The PDK used here is IHP SG13G2 with a modified .lib file: the timing, capacitance and power values were changed, while the .lef, .gds and wire RC files are unchanged. All results below are for the modified .lib, and differ from what the original PDK gives.

$ cat config.mk
export PLATFORM = ihp-sg13g2
export DESIGN_NAME = uio_bus_arbiter
export DESIGN_NICKNAME = d
export VERILOG_FILES = /design/src/rtl/uio_bus_arbiter.sv
export SDC_FILE = /design/constraint.sdc
export NUM_CORES = 1
export LEC_CHECK = 0
export ABC_AREA = 1
export BUFFER_PORTS_ARGS = -buffer_cell sg13g2_buf_2
export CAP_MARGIN = 20
export CELL_PAD_IN_SITES_DETAIL_PLACEMENT = 1
export CELL_PAD_IN_SITES_GLOBAL_PLACEMENT = 2
export CORE_UTILIZATION = 28
export DETAILED_ROUTE_END_ITERATION = 12
export HOLD_SLACK_MARGIN = 0.02
export LIB_FILES = /design/modified/sg13g2_stdcell_typ_1p20V_25C.lib
export PLACE_DENSITY = 0.81
export SYNTH_ARGS = -nofsm -noshare
export SYNTH_HDL_FRONTEND = slang
export SYNTH_SLANG_ARGS = --single-unit
export TNS_END_PERCENT = 5
$ cat constraint.sdc
create_clock -name clk -period 2.4 [get_ports clk]
set_input_delay 0.48 -clock clk [delete_from_list [all_inputs] [get_ports clk]]
set_output_delay 0.48 -clock clk [all_outputs]
set_load 0.02 [all_outputs]
$ cat src/rtl/uio_bus_arbiter.sv
// Round-robin arbiter for the shared 8-bit uio pad bus, with bounded hold time
// and an idle turnaround cycle before every ownership change.
module uio_bus_arbiter #(
    parameter int NREQ     = 4,
    parameter int MAX_HOLD = 8
) (
    input  logic              clk,
    input  logic              rst,
    input  logic              ena,
    input  logic [NREQ-1:0]   req,
    input  logic [NREQ-1:0]   dir,
    input  logic [8*NREQ-1:0] wdata,
    input  logic [7:0]        uio_in,
    output logic [7:0]        uio_out,
    output logic [7:0]        uio_oe,
    output logic [NREQ-1:0]   grant,
    output logic [7:0]        rdata,
    output logic              rvalid,
    output logic              busy
);
    // state | meaning
    // IDLE  | no owner; arbitrate when ena and any req
    // TURN  | one dead cycle, pads released, winner latched
    // OWN   | owner holds the bus until req drops or hold limit

    localparam int IW = $clog2(NREQ);

    typedef enum logic [1:0] {IDLE, TURN, OWN} state_t;

    state_t        state, state_nxt;
    logic [IW-1:0] ptr, owner, win, owner_inc;
    logic          odir, found, release_own;
    logic [7:0]    hold_cnt, out_nxt;
    int            idx;

    always_comb begin
        found = 1'b0;
        win   = '0;
        idx   = 0;
        for (int k = 0; k < NREQ; k++) begin
            idx = int'(ptr) + k;
            if (idx >= NREQ) idx = idx - NREQ;
            if (!found && req[idx]) begin
                found = 1'b1;
                win   = IW'(idx);
            end
        end
    end

    assign owner_inc   = (owner == IW'(NREQ-1)) ? '0 : owner + 1'b1;
    assign release_own = !req[owner] || (hold_cnt == 8'(MAX_HOLD));

    always_comb begin
        state_nxt = state;
        case (state)
            IDLE:    if (ena && found) state_nxt = TURN;
            TURN:    state_nxt = OWN;
            OWN:     if (release_own) state_nxt = IDLE;
            default: state_nxt = IDLE;
        endcase
    end

    // Pad data is registered so it reflects wdata from the previous edge.
    always_comb begin
        out_nxt = 8'h00;
        if (state_nxt == OWN && odir) out_nxt = wdata[int'(owner)*8 +: 8];
    end

    always_ff @(posedge clk or posedge rst) begin
        if (rst) begin
            state    <= IDLE;
            ptr      <= '0;
            owner    <= '0;
            odir     <= 1'b0;
            hold_cnt <= 8'h00;
            uio_out  <= 8'h00;
            rdata    <= 8'h00;
            rvalid   <= 1'b0;
        end else begin
            state   <= state_nxt;
            uio_out <= out_nxt;
            case (state)
                IDLE: if (ena && found) begin
                    owner <= win;
                    odir  <= dir[win];
                end
                TURN: hold_cnt <= 8'd1;
                OWN: begin
                    if (release_own) ptr <= owner_inc;
                    else             hold_cnt <= hold_cnt + 8'd1;
                end
                default: ;
            endcase
            rvalid <= (state == OWN) && !odir;
            if ((state == OWN) && !odir) rdata <= uio_in;
        end
    end

    assign grant  = (state == OWN) ? (NREQ'(1) << owner) : '0;
    assign uio_oe = (state == OWN && odir) ? 8'hFF : 8'h00;
    assign busy   = (state != IDLE);

endmodule

$ cat ihp-sg13g2_excerpts/config.mk
# Some lines of ihp-sg13g2/config.mk
# A value set with ?= is a default, which the design's own settings replace.
export DONT_USE_CELLS += \
sg13g2_lgcp_1 \
sg13g2_sighold \
sg13g2_slgcp_1 \
sg13g2_dfrbp_2
export IO_PLACER_V ?= Metal2
export IO_PLACER_H ?= Metal3
export MIN_ROUTING_LAYER    ?= Metal2
export MAX_ROUTING_LAYER    ?= Metal5
$ cat ihp-sg13g2_excerpts/tech.lef
# Some lines of ihp-sg13g2/lef/sg13g2_tech.lef
LAYER Metal2
  TYPE ROUTING ;
  DIRECTION VERTICAL ;
  PITCH 0.48 ;
  WIDTH 0.20 ;
END Metal2
LAYER Metal3
  TYPE ROUTING ;
  DIRECTION HORIZONTAL ;
  PITCH 0.42 ;
  WIDTH 0.20 ;
END Metal3
LAYER Metal4
  TYPE ROUTING ;
  DIRECTION VERTICAL ;
  PITCH 0.48 ;
  WIDTH 0.20 ;
END Metal4
LAYER Metal5
  TYPE ROUTING ;
  DIRECTION HORIZONTAL ;
  PITCH 0.42 ;
  WIDTH 0.20 ;
END Metal5
# Some lines of ihp-sg13g2/lef/sg13g2_stdcell.lef
SITE CoreSite
  CLASS CORE ;
  SIZE 0.48 BY 3.78 ;
END CoreSite
$ cat ihp-sg13g2_excerpts/setRC.tcl
# Some lines of ihp-sg13g2/setRC.tcl
# kohm/um and pF/um, for estimates until the routed wires are extracted.
set_layer_rc -layer Metal2 -resistance 2.53519E-03 -capacitance 1.69121E-04
set_layer_rc -layer Metal3 -resistance 1.54329E-03 -capacitance 1.82832E-04
set_layer_rc -layer Metal4 -resistance 6.31424E-04 -capacitance 1.66454E-04
set_layer_rc -layer Metal5 -resistance 6.84051E-04 -capacitance 8.57431E-05
set_wire_rc -signal -resistance 2.07259E-03 -capacitance 1.73072E-04
set_wire_rc -clock -resistance 2.48603E-03 -capacitance 1.44812E-04
$ cat ihp-sg13g2_excerpts/modified/cells.lib
/* modified .lib: these are not the original PDK's values */
/* An excerpt, not the whole library; the values are the modified ones that the flow read. Cells:
   for some kinds of gate, the type with the most instances after synthesis of the first run. It
   also covers part of the worst setup path after synthesis of the first run. Some of that path's
   arcs have their delay table, with only the index points near the path's slews and loads. Further
   tables are examples, with their first few index points only. Everything else is left out. */
/* /design/modified/sg13g2_stdcell_typ_1p20V_25C.lib (modified) */
library (sg13g2_stdcell_typ_1p20V_25C) {
  delay_model : table_lookup;
  capacitive_load_unit (1,pf);
  leakage_power_unit : "1pW";
  time_unit : "1ns";
  voltage_unit : "1V";
  nom_voltage : 1.2;
  power_lut_template (POWER_7x7ds1) {
    variable_1 : input_transition_time;
    variable_2 : total_output_net_capacitance;
  }
  lu_table_template (TIMING_DELAY_7x7ds1) {
    variable_1 : input_net_transition;
    variable_2 : total_output_net_capacitance;
  }
  power_lut_template (passive_POWER_7x1ds1) {
    variable_1 : input_transition_time;
  }
  cell (sg13g2_a22oi_1) {
    area : 10.8486;
    cell_leakage_power : 69.4325;
    pin (Y) {
      direction : "output";
      function : "!((A1*A2)+(B1*B2))";
      timing () {
        related_pin : "A1";
        timing_sense : negative_unate;
        timing_type : combinational;
        cell_rise (TIMING_DELAY_7x7ds1) {
          index_1 ("0.0186, 0.0966");
          index_2 ("0.001, 0.0234");
          values ( \
            "0.0762462, 0.261625", \
            "0.115659, 0.308587" \
          );
        }
      }
      internal_power () {
        related_pin : "B2";
        rise_power (POWER_7x7ds1) {
          index_1 ("0.0186, 0.0966");
          index_2 ("0.001, 0.0234, 0.039");
          values ( \
            "0.00287331, 0.00314463, 0.00313153", \
            "0.00257927, 0.00289356, 0.00296064" \
          );
        }
      }
    }
    pin (A1) {
      direction : "input";
      capacitance : 0.00254496;
      rise_capacitance : 0.00252607;
      fall_capacitance : 0.00256385;
    }
    pin (A2) {
      direction : "input";
      capacitance : 0.00253847;
      rise_capacitance : 0.00258059;
      fall_capacitance : 0.00249635;
    }
    pin (B1) {
      direction : "input";
      capacitance : 0.00249105;
      rise_capacitance : 0.00260354;
      fall_capacitance : 0.00237857;
    }
    pin (B2) {
      direction : "input";
      capacitance : 0.00247262;
      rise_capacitance : 0.00252461;
      fall_capacitance : 0.00242064;
    }
  }
  cell (sg13g2_buf_1) {
    area : 7.2576;
    cell_leakage_power : 57.3648;
    pin (X) {
      direction : "output";
      function : "A";
      timing () {
        related_pin : "A";
        timing_sense : positive_unate;
        timing_type : combinational;
        cell_rise (TIMING_DELAY_7x7ds1) {
          index_1 ("0.174, 0.3294");
          index_2 ("0.001, 0.0234");
          values ( \
            "0.0871819, 0.143454", \
            "0.111643, 0.170271" \
          );
        }
      }
    }
    pin (A) {
      direction : "input";
      capacitance : 0.00242183;
      rise_capacitance : 0.00245322;
      fall_capacitance : 0.00239043;
    }
  }
  cell (sg13g2_dfrbpq_1) {
    area : 48.9888;
    cell_leakage_power : 387.992;
    pin (Q) {
      direction : "output";
      function : "IQ";
      timing () {
        related_pin : "CLK";
        timing_sense : non_unate;
        timing_type : rising_edge;
        cell_rise (TIMING_DELAY_7x7ds1) {
          index_1 ("0.0186, 0.0966, 0.174");
          index_2 ("0.001, 0.0234, 0.039");
          values ( \
            "0.140681, 0.1994, 0.238385", \
            "0.174495, 0.233732, 0.272821", \
            "0.197597, 0.256725, 0.295804" \
          );
        }
      }
    }
    pin (CLK) {
      direction : "input";
      capacitance : 0.0026312;
      rise_capacitance : 0.00282088;
      fall_capacitance : 0.00240989;
      internal_power () {
        rise_power (passive_POWER_7x1ds1) {
          index_1 ("0.0186, 0.0966, 0.174");
          values ( \
            "0.0161283, 0.0155643, 0.0156029" \
          );
        }
      }
    }
    pin (D) {
      direction : "input";
      capacitance : 0.00134864;
      rise_capacitance : 0.00133905;
      fall_capacitance : 0.00135823;
    }
    pin (RESET_B) {
      direction : "input";
      capacitance : 0.00483233;
      rise_capacitance : 0.00484176;
      fall_capacitance : 0.00482446;
    }
    ff (IQ,IQN) {
      clear : "RESET_B'";
      clocked_on : "CLK";
      next_state : "D";
    }
  }
  cell (sg13g2_inv_1) {
    area : 5.4432;
    cell_leakage_power : 42.2121;
    pin (Y) {
      direction : "output";
      function : "!(A)";
      timing () {
        related_pin : "A";
        timing_sense : negative_unate;
        timing_type : combinational;
        cell_fall (TIMING_DELAY_7x7ds1) {
          index_1 ("0.0186, 0.0966, 0.174");
          index_2 ("0.001, 0.0234");
          values ( \
            "0.0266443, 0.0966786", \
            "0.0531768, 0.157919", \
            "0.0675451, 0.203539" \
          );
        }
      }
    }
    pin (A) {
      direction : "input";
      capacitance : 0.0028101;
      rise_capacitance : 0.00286082;
      fall_capacitance : 0.0027594;
    }
  }
  cell (sg13g2_inv_4) {
    area : 10.8864;
    pin (Y) {
      direction : "output";
      function : "!(A)";
      timing () {
        related_pin : "A";
        timing_sense : negative_unate;
        timing_type : combinational;
        cell_fall (TIMING_DELAY_7x7ds1) {
          index_1 ("0.0966, 0.174, 0.3294");
          index_2 ("0.001, 0.0936");
          values ( \
            "0.0428536, 0.157687", \
            "0.0535114, 0.20318", \
            "0.0668054, 0.27129" \
          );
        }
      }
    }
    pin (A) {
      direction : "input";
      capacitance : 0.0109967;
      rise_capacitance : 0.0111939;
      fall_capacitance : 0.0107994;
    }
  }
  cell (sg13g2_mux2_1) {
    area : 18.144;
    cell_leakage_power : 137.95;
    pin (X) {
      direction : "output";
      function : "(!S*A0)+(S*A1)";
      timing () {
        related_pin : "A0";
        timing_sense : positive_unate;
        timing_type : combinational;
        cell_rise (TIMING_DELAY_7x7ds1) {
          index_1 ("0.0186, 0.0966");
          index_2 ("0.001, 0.0234");
          values ( \
            "0.0979808, 0.185564", \
            "0.142025, 0.230021" \
          );
        }
      }
    }
    pin (A0) {
      direction : "input";
      capacitance : 0.00225225;
      rise_capacitance : 0.00228664;
      fall_capacitance : 0.00221784;
    }
    pin (A1) {
      direction : "input";
      capacitance : 0.00233653;
      rise_capacitance : 0.00237079;
      fall_capacitance : 0.00230228;
    }
    pin (S) {
      direction : "input";
      capacitance : 0.00409075;
      rise_capacitance : 0.00412824;
      fall_capacitance : 0.00405326;
    }
  }
  cell (sg13g2_nand2_1) {
    area : 7.2576;
    cell_leakage_power : 43.0602;
    pin (Y) {
      direction : "output";
      function : "!(A*B)";
      timing () {
        related_pin : "A";
        timing_sense : negative_unate;
        timing_type : combinational;
        cell_rise (TIMING_DELAY_7x7ds1) {
          index_1 ("0.0186, 0.0966, 0.174");
          index_2 ("0.001, 0.0234, 0.039");
          values ( \
            "0.025217, 0.0964149, 0.144407", \
            "0.0485132, 0.143759, 0.193463", \
            "0.060139, 0.181272, 0.236912" \
          );
        }
      }
    }
    pin (A) {
      direction : "input";
      capacitance : 0.00300137;
      rise_capacitance : 0.00304475;
      fall_capacitance : 0.00295799;
    }
    pin (B) {
      direction : "input";
      capacitance : 0.00309724;
      rise_capacitance : 0.00321987;
      fall_capacitance : 0.00297461;
    }
  }
  cell (sg13g2_nor2_1) {
    area : 7.2576;
    cell_leakage_power : 48.9249;
    pin (Y) {
      direction : "output";
      function : "!(A+B)";
      timing () {
        related_pin : "B";
        timing_sense : negative_unate;
        timing_type : combinational;
        cell_rise (TIMING_DELAY_7x7ds1) {
          index_1 ("0.0186, 0.0966");
          index_2 ("0.0234, 0.039");
          values ( \
            "0.14438, 0.22186", \
            "0.174742, 0.252308" \
          );
        }
      }
      internal_power () {
        related_pin : "B";
        rise_power (POWER_7x7ds1) {
          index_1 ("0.0186, 0.0966, 0.174");
          index_2 ("0.001, 0.0234");
          values ( \
            "0.0037573, 0.00446007", \
            "0.00361699, 0.00403401", \
            "0.00387618, 0.00399681" \
          );
        }
      }
    }
    pin (A) {
      direction : "input";
      capacitance : 0.00276702;
      rise_capacitance : 0.00274108;
      fall_capacitance : 0.00279295;
    }
    pin (B) {
      direction : "input";
      capacitance : 0.00265634;
      rise_capacitance : 0.00272342;
      fall_capacitance : 0.00258926;
    }
  }
  cell (sg13g2_o21ai_1) {
    area : 9.072;
    cell_leakage_power : 113.976;
    pin (Y) {
      direction : "output";
      function : "!((A1+A2)*B1)";
      timing () {
        related_pin : "A1";
        timing_sense : negative_unate;
        timing_type : combinational;
        cell_rise (TIMING_DELAY_7x7ds1) {
          index_1 ("0.0186, 0.0966");
          index_2 ("0.001, 0.0234, 0.039");
          values ( \
            "0.0962518, 0.322023, 0.476617", \
            "0.137302, 0.368686, 0.523688" \
          );
        }
      }
    }
    pin (A1) {
      direction : "input";
      capacitance : 0.00340527;
      rise_capacitance : 0.00349882;
      fall_capacitance : 0.00331171;
    }
    pin (A2) {
      direction : "input";
      capacitance : 0.00337401;
      rise_capacitance : 0.00356282;
      fall_capacitance : 0.0031852;
    }
    pin (B1) {
      direction : "input";
      capacitance : 0.00324173;
      rise_capacitance : 0.00333262;
      fall_capacitance : 0.00315084;
    }
  }
}
# results with the modified .lib
The excerpt's cells in the synthesized netlist of the first run
Cells by type: nor2_1 (number 68, area 493.5 um^2); dfrbpq_1 (number 32, area 1567.6 um^2); inv_1 (number 24, area 130.6 um^2); nand2_1 (number 20, area 145.2 um^2); a22oi_1 (number 17, area 184.4 um^2); mux2_1 (number 8, area 145.2 um^2); buf_1 (number 8, area 58.1 um^2); inv_4 (number 5, area 54.4 um^2); o21ai_1 (number 1, area 9.1 um^2); other types (14) (number 66, area 658.6 um^2); total (number 249, area 3446.7 um^2).

Worst setup path after synthesis of the first run, arc by arc
Ideal clock, no wire load.

Path type: reg-to-output. Clock arrival at the launching flip-flop: 0.0000 ns.

Arcs: dfrbpq_1 (timing arc CLK to Q, edge in and out rise to rise, slew at the input 0.0000 ns, load capacitance 0.0056 pF, cell delay 0.1447 ns, output arrival 0.1447 ns); inv_1 (timing arc A to Y, edge in and out rise to fall, slew at the input 0.0313 ns, load capacitance 0.0056 pF, cell delay 0.0464 ns, output arrival 0.1910 ns); nor2_1 (timing arc B to Y, edge in and out fall to rise, slew at the input 0.0347 ns, load capacitance 0.0272 pF, cell delay 0.1693 ns, output arrival 0.3603 ns); inv_4 (timing arc A to Y, edge in and out rise to fall, slew at the input 0.2044 ns, load capacitance 0.0307 pF, cell delay 0.1076 ns, output arrival 0.4679 ns); nor2_1 (timing arc B to Y, edge in and out fall to rise, slew at the input 0.0792 ns, load capacitance 0.0372 pF, cell delay 0.2364 ns, output arrival 0.7044 ns); buf_1 (timing arc A to X, edge in and out rise to rise, slew at the input 0.2737 ns, load capacitance 0.0200 pF, cell delay 0.1519 ns, output arrival 0.8563 ns).

Arrival time: 0.8563 ns. Required time: 1.9200 ns. Setup slack: 1.0637 ns.

# results with the modified .lib
==> flow_summary.ini, run 1 <==
[synth]
yosysMostFrequentCell = nor2_1
syn_inst = 249
avgSynthCellArea_um2 = 13.8
synthTopCellsByArea = dfrbpq_1 45%, nor2_1 14%, a22oi_1 5.4%
synth_common_cells = 68 x nor2_1, 32 x dfrbpq_1, 24 x inv_1
synth_nets = 300
yosys.area.top_type = dfrbpq_1
synth.top_cell.area_share = 0.455
synth_seq_cells = 32
syn_area_um2 = 3450
synthFlopType = dfrbpq_1
yosysSeqAreaShare = 0.455
yosysWarnings = 1
yosys.cell_types.count = 23

[place]
post-dp-hpwl_um = 7120
place.gp.congestion = 0.558
portBuffers = 80
dp_slack_ps = 946

[cts]
cts_buffer_depth = 2
cts.sinks = 32
root_buffer = buf_4
ctsResizeCount = 0
clock_latency_ps = 180
postCtsHoldBufs = 0
cts_setup_buffers = 0
h-tree-depth = 3
cts_tree = done
cts_buffers = 9
cts.clk_slew.worst_paths_ps = 30

[route]
ant_nets = 0
vias = 1843
via_per_inst = 5.42
drc_errors = 0
wire_per_inst_um = 25.4
drt_iter0_markers = 38
wl_um = 8640
drt_pass1_iterations = 4

[cells_and_area]
diodes = 0
regArea_um2 = 1570
nets = 393
final_core_util = 0.368
fill_cells = 897
final_layout_size_suffix_gt1_frac = 0.344
area.growth.synth_to_final_pct = 24.8
multi_input_area_um2 = 1580

[power]
leakage_nw = 233
internal_power_mw = 2.15
swShare = 0.262
ir_drop_v = 0.00645
powerDensity_nw_per_um2 = 678
p_seq_frac = 0.517
power.net_switching_mw = 0.764
p_clk_frac = 0.095
combPwrFrac = 0.388

[floorplan]
coreArea_um2 = 11700
die_w_um = 146
nWellTaps = 0
ios = 81
die_area_um2 = 21300
start_util = 0.295
rows = 28
die_h_um = 146

[grt]
gr-total-overflow = 0
grt_pass1_wl_um = 13500
grt_pass1_vias = 2073
track_usage = 0.0575
antenna_found_initial = 0
grt_start_max_net_pins = 9

[setup_path]
worstSetupPathType = reg -> out
critPathMaxFanout = 8
required_ps = 1920
worstPathArrival_ps = 1030
start_kind = flip-flop
cp-end-kind = primary output

[sta]
max_freq_mhz = 663
min_period_over_period = 0.629
drv_slew = 0
hold_viol = 0
setup_viol = 0
rsz0062_at_grt = no
fin_worst_skew_ps = 4.89
relSlewSlack = 0.896
drv_fanout = 0
fin_setup_tns_ps = 0
setup_ws_ps = 891
fin_crit_ps = 1510
whs_ps = 275
worst-slew-pin-transition_ps = 261

[min_path]
hp-class = reg -> reg

[flow_run]
maxCapViolCount = 0

[run_status]
status = finished, final reports clean
path summary, 6_finish.rpt:
check | cells past startpoint | slack, ps | from | endpoint
setup / recovery | 5 | 890 | state[1]$_DFF_PP0_ | uio_oe[3]
hold / removal | 1 | 270 | odir$_DFFE_PP0P_ | rvalid$_DFF_PP0_
setup reg to reg | 9 | 1060 | owner[0]$_DFFE_PP0P_ | uio_out[3]$_DFF_PP0_
hold reg to reg | 1 | 270 | odir$_DFFE_PP0P_ | rvalid$_DFF_PP0_
max in group asynchronous | 4 | 1280 | rst | state[0]$_DFF_PP0_
min in group asynchronous | 2 | 660 | rst | rdata[0]$_DFFE_PP0P_
placed cells by master (no fill, tap or decap):
cell type and count:
nand2_1 20, nor2_1 68, nor2_2 11, nand3_1 2
nand3b_1 1, buf_4 9, buf_1 11, inv_4 5
nand2_2 5, dfrbpq_1 32, a21oi_2 1, buf_2 80
a21o_1 1, nor3_1 9, inv_2 4, a21oi_1 7
nor4_1 2, a22oi_1 17, o21ai_1 1, nor2b_2 2
nor2b_1 19, nand2b_1 1, inv_1 24, mux2_1 8
cell families after synthesis:
| kind of cell | after synthesis | share of synthesized area |
|---|---|---|
| flip-flops | 32 | 0.455 |
| AO/OA/AOI/OAI | 27 | 0.0825 |
| multiplexers | 8 | 0.0421 |
| AND/OR/NAND/NOR | 140 | 0.335 |
| buffers and inverters | 42 | 0.0858 |
critical path, stage by stage (launching register included):
cell	delay [ps]
dfrbpq_1	170
inv_1	60
nor2_1	220
inv_4	80
nor2_1	190
buf_2	140
power groups by stage:
stage          clock network (mW)  registers [mW]  logic, mW
5_1_grt                     0.306            1.53       1.26
2_1_floorplan                   0            1.55      0.789
4_1_cts                     0.284            1.51       1.16
6_report                    0.276            1.51       1.13
3_5_place_dp                    0            1.52       1.15
3_3_place_gp                    0            1.51       1.14
per-stage QoR:
step	instances	cell area [um2]	power [mW]
2_1_floorplan	249	3450	2.34
3_3_place_gp	331	4170	2.66
3_5_place_dp	331	4170	2.67
4_1_cts	340	4300	2.95
5_1_grt	340	4300	3.09
6_report	340	4300	2.91
cell type report:
| class | count | share of cell area |
|---|---|---|
| Clock buffer | 9 | 0.0304 |
| Inverter | 33 | 0.0498 |
| Multi-Input combinational cell | 175 | 0.368 |
| Sequential cell | 32 | 0.364 |
| Timing Repair Buffer | 91 | 0.187 |
sequential cells by signal, indices dropped and copies added, names as in the netlist:
signal    count
hold_cnt      8
rdata         8
uio_out       8
owner         2
ptr           2
state         2
odir          1
rvalid        1
per-layer routing:
metal	vias up	global-route usage	wire [um]
Metal3	17	0.0899	3690
Metal2	828	0.147	4880
Metal1	996	-	-
Metal5	-	0	13
Metal4	2	0	62
Power figures use the tool's default switching activity.
==> run 2, diff against run 1 <==
- CORE_UTILIZATION: 28 -> 27
- PLACE_DENSITY: 0.81 -> 0.82
- clock period: 2.4 -> 1.29 ns (I/O delays scaled with it)
# results with the modified .lib
==> run 2 against run 1 <==
Effect of this change:
- combinational power increased by 91%
- total power increased by 87%
- non-clock buffer count increased by 4
- global-route usage decreased by 0.31 points
- critical endpoint is now odir$_DFFE_PP0P_
- count of clock-buffer cells in the layout unchanged
- via count decreased by 2.8%
- first-iteration DRC count increased by 92%
- largest cell class unchanged
- utilization decreased by 1.4 points
- die area increased by 2.8%
==> flow_summary.ini, run 2 (synthesized netlist as in run 1, its figures left out) <==
[run_status]
status = finished, final reports clean

[route]
via_per_inst = 5.21
wire_per_inst_um = 24.9
vias = 1791
drc_errors = 0
drt_iter0_markers = 73
drt_pass1_iterations = 4
ant_nets = 0
wl_um = 8560

[sta]
whs_ps = 273
min_period_over_period = 0.896
max_freq_mhz = 865
fin_crit_ps = 1160
relSlewSlack = 0.924
setup_viol = 0
hold_viol = 0
drv_slew = 0
fin_setup_tns_ps = 0
fin_worst_skew_ps = 3.09
rsz0062_at_grt = yes
worst-slew-pin-transition_ps = 190
drv_fanout = 0

[cts]
clock_latency_ps = 180
cts.sinks = 32
root_buffer = buf_4
h-tree-depth = 3
ctsResizeCount = 0
cts_buffers = 9
cts_tree = done
cts_buffer_depth = 2
cts_setup_buffers = 0
postCtsHoldBufs = 0
cts.clk_slew.worst_paths_ps = 30

[grt]
antenna_found_initial = 0
gr-total-overflow = 0
grt_pass1_wl_um = 13100
grt_pass1_vias = 2005
track_usage = 0.0544
grt_start_max_net_pins = 9

[setup_path]
cp-end-kind = flip-flop
crit_path_end = odir$_DFFE_PP0P_
critical_path.slowest_cell = dfrbpq_2
reg2reg_slack_ps = 130
start_kind = flip-flop
worst-path-stages = 12
cp_slowest_stage_delay_ps = 190
required_ps = 1370
worstSetupPathType = reg -> reg
critical_path.top_delay_family = simple AND/OR/NAND/NOR gates
rr_worst_depth = 12
critPathMaxFanout = 7
worstPathArrival_ps = 1230
crit_top_cell = nor2_1
crit_chain = buf_2 > nor2_1 > nor2_1 > nand2_1 > nand2b_1 > nor2_1 > nor2_1 > nor2_2 > nor2_1 > nor2_1 > nand2_1 > nand2_1
r2r_end = odir$_DFFE_PP0P_
cp_num_buf_inv = 1
r2r_start = ptr[0]$_DFFE_PP0P_
crit_path_start = ptr[0]$_DFFE_PP0P_

[floorplan]
rows = 29
ios = 81
coreArea_um2 = 12300
die_w_um = 148
start_util = 0.280
nWellTaps = 0
die_h_um = 148
die_area_um2 = 21900

[power]
p_total_mw = 5.46
powerDensity_nw_per_um2 = 1250
ir_drop_v = 0.00701
leakage_nw = 251

[cells_and_area]
fill_cells = 939
largestRegisters = hold_cnt (8), rdata (8), uio_out (8)
layout_commonest_cell = buf_2
area.growth.synth_to_final_pct = 26.4
diodes = 0
final_cell_mix = 82 x buf_2, 65 x nor2_1, 30 x dfrbpq_1
final_layout_size_suffix_gt1_frac = 0.363
final_core_util = 0.354
multi_input_area_um2 = 1600
nets = 397
fin_cells = 344
regArea_um2 = 1570

[place]
place.gp.congestion = 0.519
post-dp-hpwl_um = 7120
place_inst = 335
portBuffers = 80

[min_path]
hp-class = in -> reg

[flow_run]
maxCapViolCount = 0
[run 2: how the worst min path moves through the flow]
| stage | startpoint | end | slack (ps) | cells after the start |
|---|---|---|---|---|
| floorplan | hold_cnt[6]$_DFFE_PP0P_ | hold_cnt[6]$_DFFE_PP0P_ | 250 | 2 |
| finish | uio_in[1] | rdata[1]$_DFFE_PP0P_ | 270 | 2 |
| global route | uio_in[1] | rdata[1]$_DFFE_PP0P_ | 250 | 2 |
| CTS | uio_in[1] | rdata[1]$_DFFE_PP0P_ | 260 | 2 |
| detailed placement | hold_cnt[6]$_DFFE_PP0P_ | hold_cnt[6]$_DFFE_PP0P_ | 280 | 2 |
| global placement | hold_cnt[6]$_DFFE_PP0P_ | hold_cnt[6]$_DFFE_PP0P_ | 260 | 2 |
[run 2: cell type report]
class,instances,area share
Timing Repair Buffer,95,0.192
Inverter,33,0.0491
Clock buffer,9,0.0300
Sequential cell,32,0.361
Multi-Input combinational cell,175,0.368
[run 2: report_power, final]
part | switching (mW) | internal [mW]
Sequential | 0.145 | 2.66
Clock | 0.223 | 0.283
Combinational | 1.05 | 1.11
Total | 1.41 | 4.05
[run 2: layer usage]
layer | wire length [um] | vias to the layer above | GRT usage
Metal1 | - | 1002 | -
Metal2 | 5130 | 777 | 0.144
Metal3 | 3380 | 12 | 0.0810
Metal4 | 48 | 0 | 0
Metal5 | 0 | - | 0
[run 2: metrics by stage]
stage / worst slack [ps] / cell area [um2]
2_1_floorplan: 144 / 3450
3_3_place_gp: 44.2 / 4200
3_5_place_dp: 22.0 / 4200
4_1_cts: 40.0 / 4330
5_1_grt: -11.8 / 4360
6_report: 134 / 4360
